**src/rtl/adder_pkg.sv**
```systemverilog
// Shared definitions for the nibble-serial adder.
//   state_t  : controller states (IDLE, RUN, DONE)
//   NIBBLE_W : width of one serial step in bits
package adder_pkg;

   localparam int NIBBLE_W = 4;

   typedef enum logic [1:0] {
      IDLE = 2'd0,
      RUN  = 2'd1,
      DONE = 2'd2
   } state_t;

endpackage : adder_pkg

```
**src/rtl/nibble_add_correct.sv**
```systemverilog
// One nibble step: raw add of x and y (no carry-in), then an increment
// correction by c through a four half-adder chain.
//   x, y : operand nibbles
//   c    : running carry applied as the increment
//   r    : corrected nibble result
//   co   : raw carry-out OR increment carry-out
//   c3   : carry into bit 3 of x + y + c (feeds the overflow flag)
module nibble_add_correct
   import adder_pkg::*;
(
   input  logic [NIBBLE_W-1:0] x,
   input  logic [NIBBLE_W-1:0] y,
   input  logic                c,
   output logic [NIBBLE_W-1:0] r,
   output logic                co,
   output logic                c3
);

   logic [NIBBLE_W:0] raw;
   logic              inc_c;

   always_comb begin
      raw   = {1'b0, x} + {1'b0, y};
      inc_c = c;
      for (int i = 0; i < NIBBLE_W; i++) begin
         r[i]  = raw[i] ^ inc_c;
         inc_c = raw[i] & inc_c;
      end
      // Both carries can never be set together; the OR merges the two paths.
      co = raw[NIBBLE_W] | inc_c;
      // r[3] is the true sum bit of x + y + c, so the carry into it falls out by XOR.
      c3 = x[NIBBLE_W-1] ^ y[NIBBLE_W-1] ^ r[NIBBLE_W-1];
   end

endmodule : nibble_add_correct

```
**src/rtl/nibble_serial_adder.sv**
```systemverilog
// Multi-cycle WIDTH-bit adder, one nibble per clock, LSB nibble first.
// Valid/ready on both the operand side and the result side.
//   clk, rst_n           : clock, async active-low reset
//   in_valid / in_ready  : operand handshake (a, b, cin)
//   out_valid / out_ready: result handshake (sum, cout, ovf)
//   sum  : a + b + cin modulo 2^WIDTH
//   cout : carry out of the MSB nibble
//   ovf  : two's-complement overflow
//
// state | meaning
// IDLE  | waiting for operands, in_ready high
// RUN   | one nibble step per cycle, counter selects the nibble
// DONE  | result held with out_valid high until out_ready
module nibble_serial_adder
   import adder_pkg::*;
#(
   parameter int WIDTH = 16
) (
   input  logic             clk,
   input  logic             rst_n,
   input  logic             in_valid,
   output logic             in_ready,
   input  logic [WIDTH-1:0] a,
   input  logic [WIDTH-1:0] b,
   input  logic             cin,
   output logic             out_valid,
   input  logic             out_ready,
   output logic [WIDTH-1:0] sum,
   output logic             cout,
   output logic             ovf
);

   localparam int NIBBLES = WIDTH / NIBBLE_W;
   localparam int CNT_W   = (NIBBLES > 1) ? $clog2(NIBBLES) : 1;

   state_t             state, state_nx;
   logic [WIDTH-1:0]   a_q, b_q, sum_q;
   logic               carry_q, cout_q, ovf_q;
   logic [CNT_W-1:0]   cnt;
   logic               last;
   logic               accept;

   logic [NIBBLE_W-1:0] x_nib, y_nib, r_nib;
   logic                co_nib, c3_nib;

   assign last   = (cnt == CNT_W'(NIBBLES - 1));
   assign accept = (state == IDLE) && in_valid;

   assign x_nib = a_q[NIBBLE_W*int'(cnt) +: NIBBLE_W];
   assign y_nib = b_q[NIBBLE_W*int'(cnt) +: NIBBLE_W];

   nibble_add_correct u_step (
      .x  (x_nib),
      .y  (y_nib),
      .c  (carry_q),
      .r  (r_nib),
      .co (co_nib),
      .c3 (c3_nib)
   );

   always_ff @(posedge clk or negedge rst_n) begin
      if (!rst_n) state <= IDLE;
      else        state <= state_nx;
   end

   always_comb begin
      state_nx  = state;
      in_ready  = 1'b0;
      out_valid = 1'b0;
      case (state)
         IDLE: begin
            in_ready = 1'b1;
            if (in_valid) state_nx = RUN;
         end
         RUN: begin
            if (last) state_nx = DONE;
         end
         DONE: begin
            out_valid = 1'b1;
            if (out_ready) state_nx = IDLE;
         end
         default: state_nx = IDLE;
      endcase
   end

   always_ff @(posedge clk or negedge rst_n) begin
      if (!rst_n) begin
         a_q     <= '0;
         b_q     <= '0;
         sum_q   <= '0;
         carry_q <= 1'b0;
         cout_q  <= 1'b0;
         ovf_q   <= 1'b0;
         cnt     <= '0;
      end else if (accept) begin
         a_q     <= a;
         b_q     <= b;
         carry_q <= cin;
         cnt     <= '0;
         sum_q   <= '0;
      end else if (state == RUN) begin
         sum_q[NIBBLE_W*int'(cnt) +: NIBBLE_W] <= r_nib;
         carry_q <= co_nib;
         if (last) begin
            cout_q <= co_nib;
            ovf_q  <= c3_nib ^ co_nib;
         end else begin
            cnt <= cnt + CNT_W'(1);
         end
      end
   end

   assign sum  = sum_q;
   assign cout = cout_q;
   assign ovf  = ovf_q;

endmodule : nibble_serial_adder
```
**config.mk**
```make
export PLATFORM = asap7
export DESIGN_NAME = nibble_serial_adder
export DESIGN_NICKNAME = d
export VERILOG_FILES = /design/src/rtl/adder_pkg.sv /design/src/rtl/nibble_add_correct.sv /design/src/rtl/nibble_serial_adder.sv
export SDC_FILE = /design/constraint.sdc
export NUM_CORES = 1
export LEC_CHECK = 0
export ABC_AREA = 0
export BUFFER_PORTS_ARGS = -buffer_cell BUFx2_ASAP7_75t_R
export CAP_MARGIN = 20
export CORE_UTILIZATION = 60
export CORNER = TC
export CTS_CLUSTER_SIZE = 40
export DETAILED_ROUTE_END_ITERATION = 6
export HOLD_SLACK_MARGIN = 2.0
export PLACE_DENSITY = 0.94
export REMOVE_ABC_BUFFERS = 1
export SETUP_SLACK_MARGIN = 20.0
export SLEW_MARGIN = 0
export SYNTH_ARGS = -nofsm -noshare
export SYNTH_HDL_FRONTEND = slang
export SYNTH_HIERARCHICAL = 1
export SYNTH_MINIMUM_KEEP_SIZE = 0
export SYNTH_SLANG_ARGS = --single-unit
```
**constraint.sdc**
```tcl
# times in ps, capacitances in fF
create_clock -name clk -period 780 [get_ports clk]
set_clock_uncertainty 15 [all_clocks]
set_input_delay 39 -clock clk [delete_from_list [all_inputs] [get_ports clk]]
set_output_delay 39 -clock clk [all_outputs]
set_load 5 [all_outputs]
```
# Word-level counts from Yosys, hierarchy flattened
# Cells that the tools add are included.
[op_classes]
n_eq_ne = 7
n_shift = 4
n_addsub = 3
bitwise = 13
n_mux = 14
n_reduce_logical = 6
[ops]
columns = ["cell", "n"]
rows = [
  ["$neg A4 Y33", 1],
  ["$shift A4 B33 Y16 const A", 1],
  ["$shiftx A4 B33 Y16", 1],
  ["$mux W16", 2],
  ["$shiftx A16 B5 Y4", 2],
  ["$bwmux W16", 1],
  ["$mux W2", 6],
  ["$xor A1 B1 Y1", 7],
  ["$ne A2 B2 Y1 const B", 3],
  ["$pmux W2 S3", 1],
  ["$reduce_and A3 Y1", 2],
  ["$add A4 B4 Y5", 1],
  ["$and A1 B1 Y1", 4],
  ["$eq A2 B2 Y1 const B", 2],
  ["$mux W1", 4],
  ["$add A2 B1 Y2 const B", 1],
  ["$eq A2 B1 Y1 const B", 1],
  ["$logic_not A2 Y1", 1],
  ["$ne A2 B1 Y1 const B", 1],
  ["$reduce_and A2 Y1", 1],
  ["$reduce_bool A2 Y1", 1],
  ["$logic_and A1 B1 Y1", 1],
  ["$not A1 Y1", 1],
  ["$or A1 B1 Y1", 1],
]
[totals]
out_inout_bits = 20
in_bits = 37
elab_cells = 55
regBits = 55

# Depth between registers and ports, before layout
[depth]
word_depth = 10
ltp_mapped = 14
ltp_nobuf = 12

# Hierarchy
# The synthesis kept the hierarchy.
[modules_own_cells]
columns = ["module", "area_per_inst_um2", "instances", "seq_area_each_um2", "cells_each"]
rows = [
  ["nibble_serial_adder", 41.218, 1, 20.849, 282],
  ["nibble_add_correct", 3.149, 1, 0.000, 25],
]

# Worst setup path after synthesis
# Ideal clock, no wire load.
[synth_timing]
kind = "register to register"
start = "register cnt[0]"
end = "register ovf_q, in the netlist ovf"
setup_slack_ps = 287.8
synth_period_minus_slack_ps = 492.2
required_time_ps = 741.5
arrival_time_ps = 453.6
stages_incl_launch_ff = 14
setup_ps = 23.5
path_buffers = 1
path_cell_list = "DFFASRHQNx1 INVx1 BUFx3 OA211x2 AO21x1 AO21x1 AND2x2 MAJx2 FAx1 INVx1 AO21x2 XNOR2x2 AND4x1 AOI21x1"
[synth_between]
elab_chain_cells = 8
word_cells_on_any_way = 14
cone_classes = "1 x add/sub; 1 x eq/ne; 2 x shift; 9 x bitwise; 1 x reduce/logical"
[synth_lines]
columns = ["item", "line", "text"]
rows = [
  ["from (decl)", "nibble_serial_adder.sv:39", "logic [CNT_W-1:0] cnt;"],
  ["from (signal assigned)", "nibble_serial_adder.sv:108", "cnt <= cnt + CNT_W'(1);"],
  ["$shiftx A16 B5 Y4 (*)", "nibble_serial_adder.sv:50", "assign y_nib = b_q[NIBBLE_W*int'(cnt) +: NIBBLE_W];"],
  ["net y_nib[0]", "nibble_serial_adder.sv:43", "logic [NIBBLE_W-1:0] x_nib, y_nib, r_nib;"],
  ["$add A4 B4 Y5 (*)", "nibble_add_correct.sv:23", "raw = {1'b0, x} + {1'b0, y};"],
  ["$and A1 B1 Y1 (4 in a row)", "nibble_add_correct.sv:27", "inc_c = raw[i] & inc_c;"],
  ["$or A1 B1 Y1 (*)", "nibble_add_correct.sv:30", "co = raw[NIBBLE_W] | inc_c;"],
  ["net co_nib", "nibble_serial_adder.sv:44", "logic co_nib, c3_nib;"],
  ["$xor A1 B1 Y1 (*)", "nibble_serial_adder.sv:106", "ovf_q <= c3_nib ^ co_nib;"],
  ["to (signal assigned)", "nibble_serial_adder.sv:106", ""],
  ["to (decl)", "nibble_serial_adder.sv:38", "logic carry_q, cout_q, ovf_q;"],
]
# Mark *: on every way through the listed nets, which the timed path passes. The rest lies on a longest branch.
# A chain may end at the register's enable or synchronous reset.

# Final worst setup path
[layout_timing]
start = "register cnt[0]"
end = "register sum_q[15], in the netlist sum[15]"
[layout_between]
elab_chain_cells = 10
word_cells_on_any_way = 16
cone_classes = "2 x add/sub; 4 x shift; 3 x mux; 7 x bitwise"
[layout_lines]
columns = ["item", "line", "text"]
rows = [
  ["$shiftx A16 B5 Y4 (*)", "nibble_serial_adder.sv:50", ""],
  ["net y_nib[0]", "nibble_serial_adder.sv:43", ""],
  ["$add A4 B4 Y5 (*)", "nibble_add_correct.sv:23", ""],
  ["$and A1 B1 Y1 (3 in a row)", "nibble_add_correct.sv:27", ""],
  ["$xor A1 B1 Y1 (*)", "nibble_add_correct.sv:26", "r[i] = raw[i] ^ inc_c;"],
  ["net r_nib[3]", "nibble_serial_adder.sv:43", ""],
  ["$shiftx A4 B33 Y16 (*)", "nibble_serial_adder.sv:102", "sum_q[NIBBLE_W*int'(cnt) +: NIBBLE_W] <= r_nib;"],
  ["$bwmux W16 (*)", "nibble_serial_adder.sv:102", ""],
  ["$mux W16 (*)", "nibble_serial_adder.sv:101", "end else if (state == RUN) begin"],
  ["$mux W16 (*)", "nibble_serial_adder.sv:95", "end else if (accept) begin"],
  ["to (signal, indexed assignment)", "nibble_serial_adder.sv:102", ""],
  ["to (decl)", "nibble_serial_adder.sv:37", "logic [WIDTH-1:0] a_q, b_q, sum_q;"],
]
# Mark *: on every way through the listed nets, which the timed path passes. The rest lies on a longest branch. The select of a mux whose other input is x is not followed.

==> impl_metrics.py <==
metrics = {
    "floorplan": {
        "core.rowCount": 31,
        "coreArea_um2": 71.41,
        "die_area_um2": 112.3,
        "pin_count": 57,
        "fp.dieW_um": 10.60,
        "start_util": 0.6213,
        "die_h_um": 10.60,
    },
    "clocking": {
        "post_cts_resized": 0,
        "numCtsBuffers": 5,
        "clock-sinks": 55,
        "clkTransAtPathRegs_ps": 52,
        "insertion_delay_ps": 60,
        "htree_levels": 2,
        "cts-root-buf": "BUFx2",
        "clockBufferDepth": 2,
        "cts_tree": "built",
    },
    "setup_path": {
        "end_kind": "register",
        "crit_required_ps": 820,
        "crit_slowest_cell": "DFFASRHQNx1",
        "worst-r2r-setup-slack_ps": 145,
        "crit_chain": "INVx1, OA211x2, AO21x1, AO21x1, AND2x2, MAJx2, FAx1, XNOR2x1, OR5x1, OA211x2",
        "crit_type": "reg -> reg",
        "worstSetupStartpointType": "register",
        "r2r-end": "sum[15]",
        "r2r_start": "cnt[0]",
        "worstPathMaxFanout": 24,
        "reg2reg_depth": 10,
        "critPathArrivalTime_ps": 675,
        "crit_family": "compound AO/OA/AOI/OAI gates",
        "critPathBufInv": 1,
        "cpPeakStageDelay_ps": 131,
    },
    "job": {
        "drv_cap": 0,
    },
    "global_routing": {
        "grt_usage": 0.09281,
        "grt_overflow": 0,
        "grt_pass1_vias": 3161,
        "grt_max_degree": 56,
        "grt_pass1_wl_um": 1360,
    },
    "finish": {
        "antenna_cells": 0,
        "area_growth_pct": 23.92,
        "utilization": 0.7699,
        "drive_above_1_share": 0.4061,
        "layout.nets": 496,
    },
    "logic_synthesis": {
        "synth_top_area_cell": "DFFASRHQNx1",
        "synthesis.instances": 307,
        "synthesis.area_um2": 44.37,
        "yosys-top-cells-count": "DFFASRHQNx1, INVx1, AO21x1",
        "yosys.cell_types.count": 38,
        "avgSynthCellArea_um2": 0.1445,
        "synth_flop_cell": "DFFASRHQNx1",
        "synth_async_sr_flop_share": 1.000,
        "yosysTopAreaCellShare": 0.4699,
        "synth.area.top_cells": "DFFASRHQNx1, AO21x1, OA211x2",
        "synth-seq-cells": 55,
        "ys_warn_count": 33,
        "yosysMostFrequentCell": "DFFASRHQNx1",
        "yosysSeqAreaShare": 0.4699,
    },
    "drt": {
        "via_per_inst": 6.321,
        "drc_errors": 0,
        "wirelength_um": 820,
        "drt_iter0_drc": 91,
        "final_antenna_net_count": 0,
        "wl_per_cell_um": 1.577,
        "dr.pass1.iters": 4,
        "num_vias": 3287,
    },
    "timing": {
        "tightest_slew_ps": 260.6,
        "drv_slew": 0,
        "final.min_clock_period_ps": 634.6,
        "hold_viol_final": 8,
        "post-route-period-util": 0.8136,
        "setup_tns_ps": 0,
        "whs_ps": -4.404,
        "setup_viol": 0,
        "max_slew_margin": 0.1856,
        "rsz0062_at_grt": "no",
        "fmax_ghz": 1.576,
    },
    "placement": {
        "port_buffers": 56,
        "gp_congestion": 0.5542,
        "dp_hpwl_um": 585.3,
    },
    "hold_path": {
        "hold_class": "in -> async",
    },
    "status": {
        "outcome": "finished, violations left",
        "violations": "hold timing",
    },
    "power": {
        "p_per_area_nw_per_um2": 10310,
        "p_total_w": 0.0005670,
        "p_leak_nw": 34.91,
        "peakVddDrop_mv": 3.193,
    },
}
## routing by layer
metal  vias to the layer above  routed length (um)  GRT usage
M1                        1256                   -          -
M2                        1773                 268     0.1893
M3                         230                 429     0.2063
M4                          28                  95    0.03157
M5                           0                  27    0.02416
M6                           0                   0          0
M7                           -                   0          0
## sequential cells by signal, indices dropped and copies added (netlist names)
signal   count
a_q         16
b_q         16
carry_q      1
cnt          2
cout         1
ovf          1
state        2
sum         16
## metrics by stage
stage          instance area (um^2)  setup WS, ps  cells
3_5_place_dp                  50.52         151.7    461
5_1_grt                       54.98         127.6    520
4_1_cts                       54.98         150.6    520
6_report                      54.98         145.4    520
3_3_place_gp                  50.52         177.0    461
2_1_floorplan                 44.45         194.1    341
## what timing repair did
item | CTS | global route
setup buffers | 0 | 0
endpoints found under the hold margin | 36 | 0
hold buffers | 51 | 0
## layout by cell type (no fill, tap or decap)
cell type / Yosys / routed
BUFx2: 6 / 112
DFFASRHQNx1: 55 / 55
TIEHIx1: 1 / 55
INVx1: 47 / 47
AO21x1: 44 / 44
NOR2x1: 24 / 24
OA211x2: 21 / 21
AND2x2: 19 / 19
AO21x2: 15 / 15
NAND2x1: 11 / 11
OR5x1: 8 / 8
AND3x1: 4 / 4
AND5x1: 4 / 4
AOI211x1: 4 / 4
AND4x1: 3 / 3
XOR2x1: 3 / 3
INVx2: 2 / 2
OR4x1: 2 / 2
XNOR2x2: 2 / 2
AOI21x1: 2 / 2
BUFx3: 6 / 2
MAJx2: 2 / 2
FAx1: 2 / 2
AND2x4: 1 / 1
NOR2x2: 1 / 1
OAI21x1: 1 / 1
AO22x1: 1 / 1
OA21x2: 1 / 1
BUFx10: 0 / 1
INVx5: 0 / 1
INVx3: 0 / 1
AO31x2: 1 / 1
NAND3x1: 1 / 1
AND3x4: 1 / 1
AND3x2: 1 / 1
XNOR2x1: 1 / 1
OR2x2: 1 / 1
XOR2x2: 1 / 1
## cells by family (layout without fill, tap and decap cells)
logic type      Yosys count  after routing  synth area share
compound gates           90             90            0.2106
simple gates             81             81            0.1765
buf+inv                  69            166            0.1002
flops                    55             55            0.4699
xor+xnor                  7              7           0.02662
fa+ha+maj                 4              4           0.01512
other cells               1             55         0.0009859
## power by group
group | total, W | switching, W | internal, W
sequential | 0.000172 | 0.0000353 | 0.000136
clock | 0.0000402 | 0.0000268 | 0.0000134
combinational | 0.000355 | 0.000187 | 0.000168
total | 0.000567 | 0.000249 | 0.000318
## worst max path at each step
stage           start       to  slack [ps]  depth (start not counted)
3_5_place_dp   cnt[0]      ovf         152                         12
2_1_floorplan  cnt[1]      ovf         194                         12
4_1_cts        cnt[0]      ovf         151                         12
6_report       cnt[0]  sum[15]         145                         10
5_1_grt        cnt[0]  sum[15]         128                         10
3_3_place_gp   cnt[0]      ovf         177                         12
## layout make-up
type	count	area [um^2]
Fill cell	351	16.43
Timing Repair Buffer	109	7.975
Inverter	49	2.172
Clock buffer	6	0.5686
Tap cell	62	1.808
Sequential cell	55	20.85
Multi-Input combinational cell	182	19.03
Clock inverter	2	0.1750
Tie cell	55	2.406
No activity file was read; power rests on OpenSTA's default activity.
